## config.mk

```make
export PLATFORM = asap7
export DESIGN_NAME = req_gnt_responder
export DESIGN_NICKNAME = d
export VERILOG_FILES = /design/src/rtl/req_gnt_responder.sv
export SDC_FILE = /design/constraint.sdc
export NUM_CORES = 1
export LEC_CHECK = 0
export ABC_CLOCK_PERIOD_IN_PS = 1050
export BUFFER_PORTS_ARGS = -buffer_cell BUFx2_ASAP7_75t_R
export CAP_MARGIN = 20
export CORE_MARGIN = 1
export CORE_UTILIZATION = 62
export CORNER = WC
export CTS_BUF_LIST = BUFx8_ASAP7_75t_R
export CTS_CLUSTER_DIAMETER = 40
export DETAILED_ROUTE_END_ITERATION = 10
export HOLD_SLACK_MARGIN = 6.0
export PLACE_DENSITY = 0.92
export SLEW_MARGIN = 20
export SYNTH_ARGS = -nofsm -noshare
export SYNTH_HDL_FRONTEND = slang
export SYNTH_SLANG_ARGS = --single-unit
```

## constraint.sdc

```tcl
# times in ps, capacitances in fF
create_clock -name clk -period 1050 [get_ports clk]
set_clock_uncertainty 20 [all_clocks]
set_input_delay 210 -clock clk [delete_from_list [all_inputs] [get_ports clk]]
set_output_delay 210 -clock clk [all_outputs]
set_load 0.5 [all_outputs]
```

## src/rtl/req_gnt_responder.sv

```systemverilog
// Grant-side responder: a sampled req yields a registered grant two cycles later
// held for a clamped MIN_LEN..MAX_LEN window. Optional assertions: REQ_GNT_SVA_EN.
module req_gnt_responder #(
    parameter int unsigned MIN_LEN = 3,
    parameter int unsigned MAX_LEN = 5,
    parameter int unsigned LEN_W   = 4,
    parameter int unsigned CNT_W   = 8
) (
    input  logic             clk,
    input  logic             rst_n,
    input  logic             req,
    input  logic [LEN_W-1:0] gnt_len,
    output logic             grant,
    output logic             busy,
    output logic             gnt_done,
    output logic [CNT_W-1:0] win_cnt
);

    typedef enum logic [1:0] {
        S_IDLE  = 2'd0,
        S_WAIT  = 2'd1,
        S_GRANT = 2'd2
    } state_e;

    state_e             state_q, state_d;
    logic               pending_q;
    logic [LEN_W-1:0]   len_d1_q;
    logic [LEN_W-1:0]   rem_q, rem_d;
    logic               grant_q, grant_d;
    logic               done_q, done_d;
    logic               busy_q, busy_d;
    logic [CNT_W-1:0]   cnt_q, cnt_d;
    logic [LEN_W-1:0]   len_c;

    // Clamp the requested window length into [MIN_LEN, MAX_LEN]
    always_comb begin
        if (gnt_len < LEN_W'(MIN_LEN)) begin
            len_c = LEN_W'(MIN_LEN);
        end else if (gnt_len > LEN_W'(MAX_LEN)) begin
            len_c = LEN_W'(MAX_LEN);
        end else begin
            len_c = gnt_len;
        end
    end

    // State and output registers
    always_ff @(posedge clk or negedge rst_n) begin
        if (!rst_n) begin
            state_q   <= S_IDLE;
            pending_q <= 1'b0;
            len_d1_q  <= '0;
            rem_q     <= '0;
            grant_q   <= 1'b0;
            done_q    <= 1'b0;
            busy_q    <= 1'b0;
            cnt_q     <= '0;
        end else begin
            state_q   <= state_d;
            pending_q <= req;
            len_d1_q  <= len_c;
            rem_q     <= rem_d;
            grant_q   <= grant_d;
            done_q    <= done_d;
            busy_q    <= busy_d;
            cnt_q     <= cnt_d;
        end
    end

    // Next-state and registered-output logic
    always_comb begin
        state_d = state_q;
        rem_d   = rem_q;
        grant_d = grant_q;
        done_d  = 1'b0;
        cnt_d   = cnt_q;

        unique case (state_q)
            S_IDLE: begin
                grant_d = 1'b0;
                if (req) begin
                    state_d = S_WAIT;
                end
            end
            S_WAIT: begin
                state_d = S_GRANT;
                grant_d = 1'b1;
                rem_d   = len_d1_q - LEN_W'(1);
                cnt_d   = cnt_q + CNT_W'(1);
            end
            S_GRANT: begin
                if (pending_q) begin
                    // A request landed during the window: restart the countdown
                    rem_d = len_d1_q - LEN_W'(1);
                end else if (rem_q != '0) begin
                    rem_d = rem_q - LEN_W'(1);
                end else begin
                    grant_d = 1'b0;
                    done_d  = 1'b1;
                    state_d = req ? S_WAIT : S_IDLE;
                end
            end
            default: begin
                state_d = S_IDLE;
                grant_d = 1'b0;
            end
        endcase

        busy_d = (state_d != S_IDLE);
    end

    assign grant    = grant_q;
    assign busy     = busy_q;
    assign gnt_done = done_q;
    assign win_cnt  = cnt_q;

`ifdef REQ_GNT_SVA_EN
    property p_req_to_grant;
        @(posedge clk) disable iff (!rst_n)
            req |=> ##1 grant[*MIN_LEN:MAX_LEN];
    endproperty

    property p_done_excl_grant;
        @(posedge clk) disable iff (!rst_n)
            gnt_done |-> !grant;
    endproperty

    property p_rose_needs_req;
        @(posedge clk) disable iff (!rst_n)
            $rose(grant) |-> $past(req, 2);
    endproperty

    a_req_to_grant: assert property (p_req_to_grant)
        else $error("req_gnt_responder: grant window violated at %0t", $time);
    a_done_excl_grant: assert property (p_done_excl_grant)
        else $error("req_gnt_responder: gnt_done with grant at %0t", $time);
    a_rose_needs_req: assert property (p_rose_needs_req)
        else $error("req_gnt_responder: grant rose without req at %0t", $time);

    c_extension: cover property (@(posedge clk) disable iff (!rst_n)
        state_q == S_GRANT && pending_q);
    c_grant_gap: cover property (@(posedge clk) disable iff (!rst_n)
        grant ##1 !grant ##1 grant);
`endif

endmodule
```

## Word level (Yosys, flattened, before mapping)

Index checks and enable logic that the tools add are counted.

| word-level totals | value |
|---|---|
| register bits | 22 |
| word-level logic and storage cells | 40 |
| input bits | 7 |
| output and inout port bits | 11 |

| cells by class | value |
|---|---|
| equal/unequal tests | 5 |
| magnitude comparators | 2 |
| muxes and demuxes | 16 |
| reductions and logical operators | 6 |
| add/sub/neg operators | 3 |

Operators with widths:

| kind | number |
|---|---|
| $mux 4 | 4 |
| $add 8x1->8 const B | 1 |
| $pmux 4 s2 | 1 |
| $sub 4x1->4 const B | 2 |
| $mux 1 | 6 |
| $mux 2 | 3 |
| $pmux 2 s3 | 1 |
| $gt 4x3->1 const B | 1 |
| $lt 4x2->1 const B | 1 |
| $ne 2x2->1 const B | 2 |
| $reduce_and 2->1 | 2 |
| $reduce_bool 2->1 | 2 |
| $reduce_bool 4->1 | 1 |
| $ne 3x3->1 const B | 1 |
| $eq 2x1->1 const B | 1 |
| $eq 2x2->1 const B | 1 |
| $logic_not 2->1 | 1 |
| $pmux 1 s2 | 1 |

## Logic depth before layout (Yosys ltp)

Gate-level depths: netlist of the first run.

| logic depth | value |
|---|---|
| word-level depth | 5 |
| gate-level depth with buffers | 6 |
| mapped depth without buffers | 5 |

## Least setup slack after synthesis of the first run

No wires, ideal clock.

| timing | value |
|---|---|
| path type | register -> register |
| from | register state_q[1] |
| to | register cnt_q[7] (netlist: win_cnt[7]) |
| period minus slack after synthesis | 407.4 ps |
| setup time | 37.2 ps |
| setup slack | 642.6 ps |
| buffers on the path | 0 |
| required time | 992.8 ps |
| arrival | 350.2 ps |
| cell stages (with the launch flop) | 5 |
| cells stage by stage | DFFASRHQNx1 INVx4 OR5x2 OR5x1 XNOR2x1 |

| between the ends | value |
|---|---|
| longest elaborated chain between the ends | 1 |

Ends and longest elaborated chain:

| element | RTL line | RTL |
|---|---|---|
| from (decl) | 25 | `state_e state_q, state_d;` |
| from (signal assigned) | 58 | `state_q <= state_d;` |
| $eq 2x1->1 | 77 | `unique case (state_q)` |
| to (signal assigned) | 65 | `cnt_q <= cnt_d;` |
| to (decl) | 32 | `logic [CNT_W-1:0] cnt_q, cnt_d;` |

Every way passes these cells.
A chain may end at the register's enable or synchronous reset.

## Final worst setup path of the first run

| timing | value |
|---|---|
| from | register cnt_q[3] (netlist: win_cnt[3]) |
| to | output win_cnt[3] |

RTL lines:

| element | RTL line | RTL |
|---|---|---|
| to (decl) | 16 | `output logic [CNT_W-1:0] win_cnt` |

No word-level cell between the ends.

==> reports/results.tsv, run 1 <==
stage	metric	value	unit
clock_network	clk_path_buf_depth	2	
timing	max-slew-margin-rel	58.8	%
synth	synth_area	14.7	µm²
drt	drtAntennaViolNets	0	
global_routing	grt_pass1_vias	834	
global_routing	grt_pass1_wl	377	µm
global_routing	grt_max_degree	22	
worst_setup_path	setup.worst_path.start_class	flip-flop	
floorplan	dieArea	47.1	µm²
synth	synth_comb_area_leader	simple AND/OR/NAND/NOR gates	
clock_network	cts-root-buf	BUFx8	
clock_network	htreeDepth	1	
timing	worst_pin_slew	132	ps
power_and_ir_drop	sw_frac_of_total	34.9	%
power_and_ir_drop	p_int	0.0000485	W
final_layout	nets	139	
drt	routed_wl	226	µm
timing	setup_violations	0	
placement	place_congestion	0.517	
power_and_ir_drop	p_leak	161	nW
synth	synth_fa_ha_area_share	0	%
drt	wl_m3	115	µm
clock_network	cts_setup_buffers	0	
worst_setup_path	path_class	flip-flop to output port	
power_and_ir_drop	power_frac_comb	41.8	%
power_and_ir_drop	ir_drop	0.00180	V
clock_network	clk-insertion-delay-late	63	ps
worst_setup_path	crit_chain	INVx1, BUFx2	
job	maxCapViolations	0	
floorplan	start_util	66.4	%
timing	drv_slew	0	
worst_setup_path	path_max_fanout	5	
drt	dr.first_iter.drc_count	23	
global_routing	grt_overflow_total	0	
timing	setup_slack	569	ps
final_layout	n_fill_cell	101	
synth	synth-simple-area-share	15.9	%
final_layout	multi_input_area	5.53	µm²
drt	via_count	909	
hold_path	min_path_type	flip-flop to flip-flop	
power_and_ir_drop	sequentialPowerShare	40.6	%
final_layout	mostFrequentLayoutCells	DFFASRHQNx1, TIEHIx1, INVx1	
drt	first_pass_iters	3	
drt	drc_errors	0	
timing	tns	0	ps
worst_setup_path	critPathSlowestCell	DFFASRHQNx1	
clock_network	cts_resized	0	
drt	wl_m4	26	µm
floorplan	ios	18	
synth	yosys.area.top_type	DFFASRHQNx1	
synth	synthCells	93	
worst_setup_path	slowest_delay	116	ps
final_layout	diodes	0	
final_layout	syn_to_final_growth	23.5	%
synth	ys_ff_latch	21	
worst_setup_path	critical_path_required	820	ps
power_and_ir_drop	p_sw	0.0000261	W
worst_setup_path	arrival	251	ps
power_and_ir_drop	pwr-share-clk	17.6	%
timing	finalCritPeriodShare	45.8	%
final_layout	drive_gt1_share	30.5	%
worst_setup_path	crit_path_end_kind	output port	
timing	hold_ws	69.1	ps
timing	rsz0062_at_grt	false	
timing	hold_viol_final	0	
floorplan	rows	17	
placement	hpwl	175	µm
run_status	outcome	finished, final reports clean	
final_layout	seqCellArea	7.96	µm²
floorplan	fp.dieW	6.86	µm
floorplan	core-area	22.1	µm²
clock_network	cts_tree	done	
floorplan	die_h	6.86	µm
power_and_ir_drop	p_per_area	4130	nW/µm²
synth	synth_area_leaders	DFFASRHQNx1, XNOR2x2, INVx1, AND3x1, XNOR2x1	
drt	wire_per_inst	1.37	µm
synth	synth.distinct_cells	28	
clock_network	cts_num_sinks	21	
synth	synth-compound-area-share	10.5	%
synth	synth_top_area_share	54.3	%
placement	post-place-cells	161	
timing	min_period	481	ps
timing	fmax	2080	MHz
clock_network	path_clk_slew	22	ps
final_layout	final_cells	165	
placement	numPortBuffers	17	
drt	wl_m2	73	µm
global_routing	grt.total_usage	6.32	%
drt	via_per_inst	5.51	
synth	seq_area_frac_synth	54.3	%
clock_network	numCtsBuffers	3	
clock_network	cts_hold_buf	0	
synth	ys_warn_count	1	
synth	synth_area_per_cell	0.158	µm²
synth	yosys.area_share.xor_xnor	11.2	%
placement	pre_cts_ws	629	ps
## routing by layer
layer	track usage, %	share of wire [%]	vias up
M5	3.50	4.4	0
M6	0	0	0
M4	3.00	12	12
M7	0	0	-
M2	12.6	32	487
M3	12.2	51	63
M1	-	-	347
## per-stage QoR
| step | area [µm²] | power [W] | util, % |
|---|---|---|---|
| after floorplan | 15.5 | 0.0000568 | - |
| after global placement | 17.5 | 0.0000610 | 79.4 |
| after detailed placement | 17.5 | 0.0000616 | 79.4 |
| after CTS | 18.1 | 0.0000748 | 82.0 |
| after global routing | 18.1 | 0.0000772 | 82.0 |
| final | 18.1 | 0.0000747 | 82.0 |
## layout make-up
| class | count | share of cell area (%) |
|---|---|---|
| inverters | 19 | 4.92 |
| well taps | 34 | 5.48 |
| clock buffers | 3 | 2.90 |
| tie cells | 21 | 5.08 |
| flip-flops and latches | 21 | 44.0 |
| repair buffers | 17 | 6.85 |
| multi-input cells | 49 | 30.5 |
| clock inverters | 1 | 0.242 |
## cells in the mapped netlist
cell type and count:
OAI21x1 2, XOR2x2 1, INVx1 17, AND2x2 4, AO32x1 1, OAI22x1 1, OR5x1 1, AO22x1 2
XNOR2x1 3, OA21x2 2, AOI21x1 1, OR4x2 1, TIEHIx1 1, DFFASRHQNx1 21, AND3x1 6, NAND2x1 5
AO21x1 4, XNOR2x2 6, OR4x1 2, INVx4 1, OA211x2 1, OR2x2 2, AND4x1 1, BUFx2 2
OR5x2 1, INVx2 1, BUFx3 1, OR3x1 2
## power groups by stage
stage	sequential, W	combinational, W	clock (W)
final	0.0000304	0.0000312	0.0000132
after global routing	0.0000308	0.0000326	0.0000138
after CTS	0.0000303	0.0000312	0.0000133
after detailed placement	0.0000307	0.0000309	0
after global placement	0.0000305	0.0000305	0
after floorplan	0.0000298	0.0000270	0
## state kept, by name, summed over array words and instances, names as in the netlist
signal     cells
len_d1_q       3
gnt_done       1
busy           1
rem_q          4
win_cnt        8
state_q        2
pending_q      1
grant          1
## critical path, delay by kind of cell (launching register included)
kind | cells | cell delay (ps)
buffers and inverters | 2 | 72
flip-flops | 1 | 116
## path summary, 6_finish.rpt
kind	from	to	slack, ps	cells after the start
min reg2reg	grant	grant	69	1
max in group asynchronous	rst_n	rem_q[3]	836	1
max reg2reg	state_q[1]	win_cnt[7]	625	4
min in group asynchronous	rst_n	win_cnt[2]	145	1
min	grant	grant	69	1
max	win_cnt[3]	win_cnt[3]	569	2
## kinds of logic after synthesis
family	after synthesis
other cells	1
flops	21
compound gates	14
xor+xnor	10
simple gates	25
buf+inv	22
(Power assumes the default switching activity.)
==> inputs of run 2 (changes only) <==
Settings changed: ABC_CLOCK_PERIOD_IN_PS 1050 to 470, CORE_UTILIZATION 62 to 58, PLACE_DENSITY 0.92 to 0.88.
Clock period 1050 ps to 470 ps, I/O delays scaled along.
==> run 2 against run 1 <==
Net effect:
- final cell count up 2.4%
- design area up 1.1%
- combinational power up 140%
- critical path depth up 4
- core utilization down 6.2 points
- die area up 4.9%
- sequential power up 110%
- worst hold slack worse by 55 ps
- clock-buffer cell count unchanged
- wire length up 12%
- via count up 4.8%
- critical path type is now flip-flop to flip-flop
==> reports/results.tsv, run 2 (same netlist as run 1, synthesis figures left out) <==
stage	metric	value	unit	change
drt	drtAntennaViolNets	0		unchanged
clock_network	cts-root-buf	BUFx8		unchanged
clock_network	numCtsBuffers	3		unchanged
worst_setup_path	setup.worst_path.start_class	flip-flop		unchanged
final_layout	diodes	0		unchanged
global_routing	grt_overflow_total	0		unchanged
drt	via_count	953		was 909
clock_network	cts_hold_buf	0		unchanged
timing	setup_slack	63.7	ps	was 569 ps
timing	tns	0	ps	unchanged
worst_setup_path	critPathSlowestCell	DFFASRHQNx1		unchanged
clock_network	cts_num_sinks	21		unchanged
worst_setup_path	crit_chain	BUFx2, XNOR2x1, AO21x1, INVx2, OA21x2, OAI22x1		was INVx1, BUFx2
job	maxCapViolations	0		unchanged
drt	routed_wl	254	µm	was 226 µm
clock_network	htreeDepth	1		unchanged
timing	setup_violations	0		unchanged
drt	dr.first_iter.drc_count	31		was 23
worst_setup_path	crit_path_end_kind	flip-flop		was output port
run_status	outcome	finished, final reports clean		unchanged
timing	hold_ws	13.8	ps	was 69.1 ps
placement	numPortBuffers	17		unchanged
worst_setup_path	path_max_fanout	6		was 5
global_routing	grt_pass1_vias	945		was 834
timing	worst_pin_slew	132	ps	about the same
placement	place_congestion	0.513		was 0.517
power_and_ir_drop	p_leak	163	nW	was 161 nW
global_routing	grt_max_degree	22		unchanged
timing	min_period	406	ps	
timing	hold_viol_final	0		unchanged
worst_setup_path	path_class	flip-flop to flip-flop		was flip-flop to output port
timing	finalCritPeriodShare	86.5	%	
timing	max-slew-margin-rel	58.6	%	was 58.8%
clock_network	cts_setup_buffers	0		unchanged
timing	drv_slew	0		unchanged
placement	hpwl	196	µm	was 175 µm
floorplan	die_h	7.03	µm	was 6.86 µm
global_routing	grt_pass1_wl	432	µm	was 377 µm
final_layout	nets	141		was 139
final_layout	largest_reg_flops	8		unchanged
floorplan	start_util	60.7	%	was 66.4%
worst_setup_path	slowest_delay	103	ps	was 116 ps
final_layout	mostFrequentLayoutCells	DFFASRHQNx1, TIEHIx1, BUFx2		was DFFASRHQNx1, TIEHIx1, INVx1
clock_network	cts_resized	0		unchanged
clock_network	cts_tree	done		unchanged
final_layout	drive_gt1_share	31.6	%	was 30.5%
power_and_ir_drop	p_per_area	9310	nW/µm²	was 4130 nW/µm²
power_and_ir_drop	ir_drop	0.00579	V	was 0.00180 V
floorplan	fp.dieW	7.03	µm	was 6.86 µm
floorplan	rows	18		was 17
worst_setup_path	crit_buf_inv	2		unchanged
final_layout	n_fill_cell	121		was 101
drt	via_per_inst	5.64		was 5.51
floorplan	ios	18		unchanged
power_and_ir_drop	total_power	0.000170	W	was 0.0000747 W
worst_setup_path	crit_family	compound AO/OA/AOI/OAI gates		was flip-flops
placement	pre_cts_ws	70.3	ps	was 629 ps
worst_setup_path	critical_path_required	479	ps	was 820 ps
clock_network	clk_path_buf_depth	2		unchanged
timing	rsz0062_at_grt	false		unchanged
drt	drc_errors	0		unchanged
global_routing	grt.total_usage	7.05	%	was 6.32%
floorplan	core-area	24.1	µm²	was 22.1 µm²
drt	wire_per_inst	1.50	µm	was 1.37 µm
clock_network	clk-insertion-delay-late	63	ps	about the same
worst_setup_path	rrSetupSlack	64	ps	was 625 ps
worst_setup_path	arrival	416	ps	was 251 ps
hold_path	min_path_type	primary input to flip-flop		was flip-flop to flip-flop
timing	fmax	2460	MHz	
final_layout	final_core_util	75.8	%	was 82.0%
clock_network	path_clk_slew	22	ps	about the same
drt	first_pass_iters	2		was 3
final_layout	syn_to_final_growth	24.9	%	was 23.5%
floorplan	dieArea	49.4	µm²	was 47.1 µm²
[run 2: layout make-up]
cell class | count | area (µm²) | area share, %
tie | 21 | 0.919 | 5.02
multi-input combinational | 49 | 5.53 | 30.2
tap | 36 | 1.05 | 5.74
sequential | 21 | 7.96 | 43.5
timing repair buffer | 19 | 1.39 | 7.57
inverter | 19 | 0.889 | 4.86
clock inverter | 1 | 0.0437 | 0.239
clock buffer | 3 | 0.525 | 2.87
[run 2: path summary, 6_finish.rpt]
check,start,endpoint,depth (start not counted)
max,state_q[1],rem_q[1],6
min,req,pending_q,1
max reg2reg,state_q[1],rem_q[1],6
min reg2reg,grant,grant,1
max in group asynchronous,rst_n,pending_q,1
min in group asynchronous,rst_n,rem_q[2],1
[run 2: power breakdown]
group          switching (W)  internal, W
Sequential         0.0000109    0.0000539
Combinational      0.0000370    0.0000386
Clock              0.0000124    0.0000173
Total              0.0000603     0.000110
[run 2: stage by stage]
step	instance area (µm²)	std cells
after floorplan	15.5	113
after detailed placement	17.7	165
after global routing	18.3	169
final	18.3	169
after global placement	17.7	165
after CTS	18.3	169
[run 2: metal layers]
| layer | up-vias | wire [µm] | global-route usage, % |
|---|---|---|---|
| M3 | 79 | 136 | 15.6 |
| M6 | 0 | 0 | 0 |
| M1 | 353 | - | - |
| M4 | 18 | 29 | 3.03 |
| M7 | - | 0 | 0 |
| M5 | 0 | 10 | 2.76 |
| M2 | 503 | 77 | 13.1 |
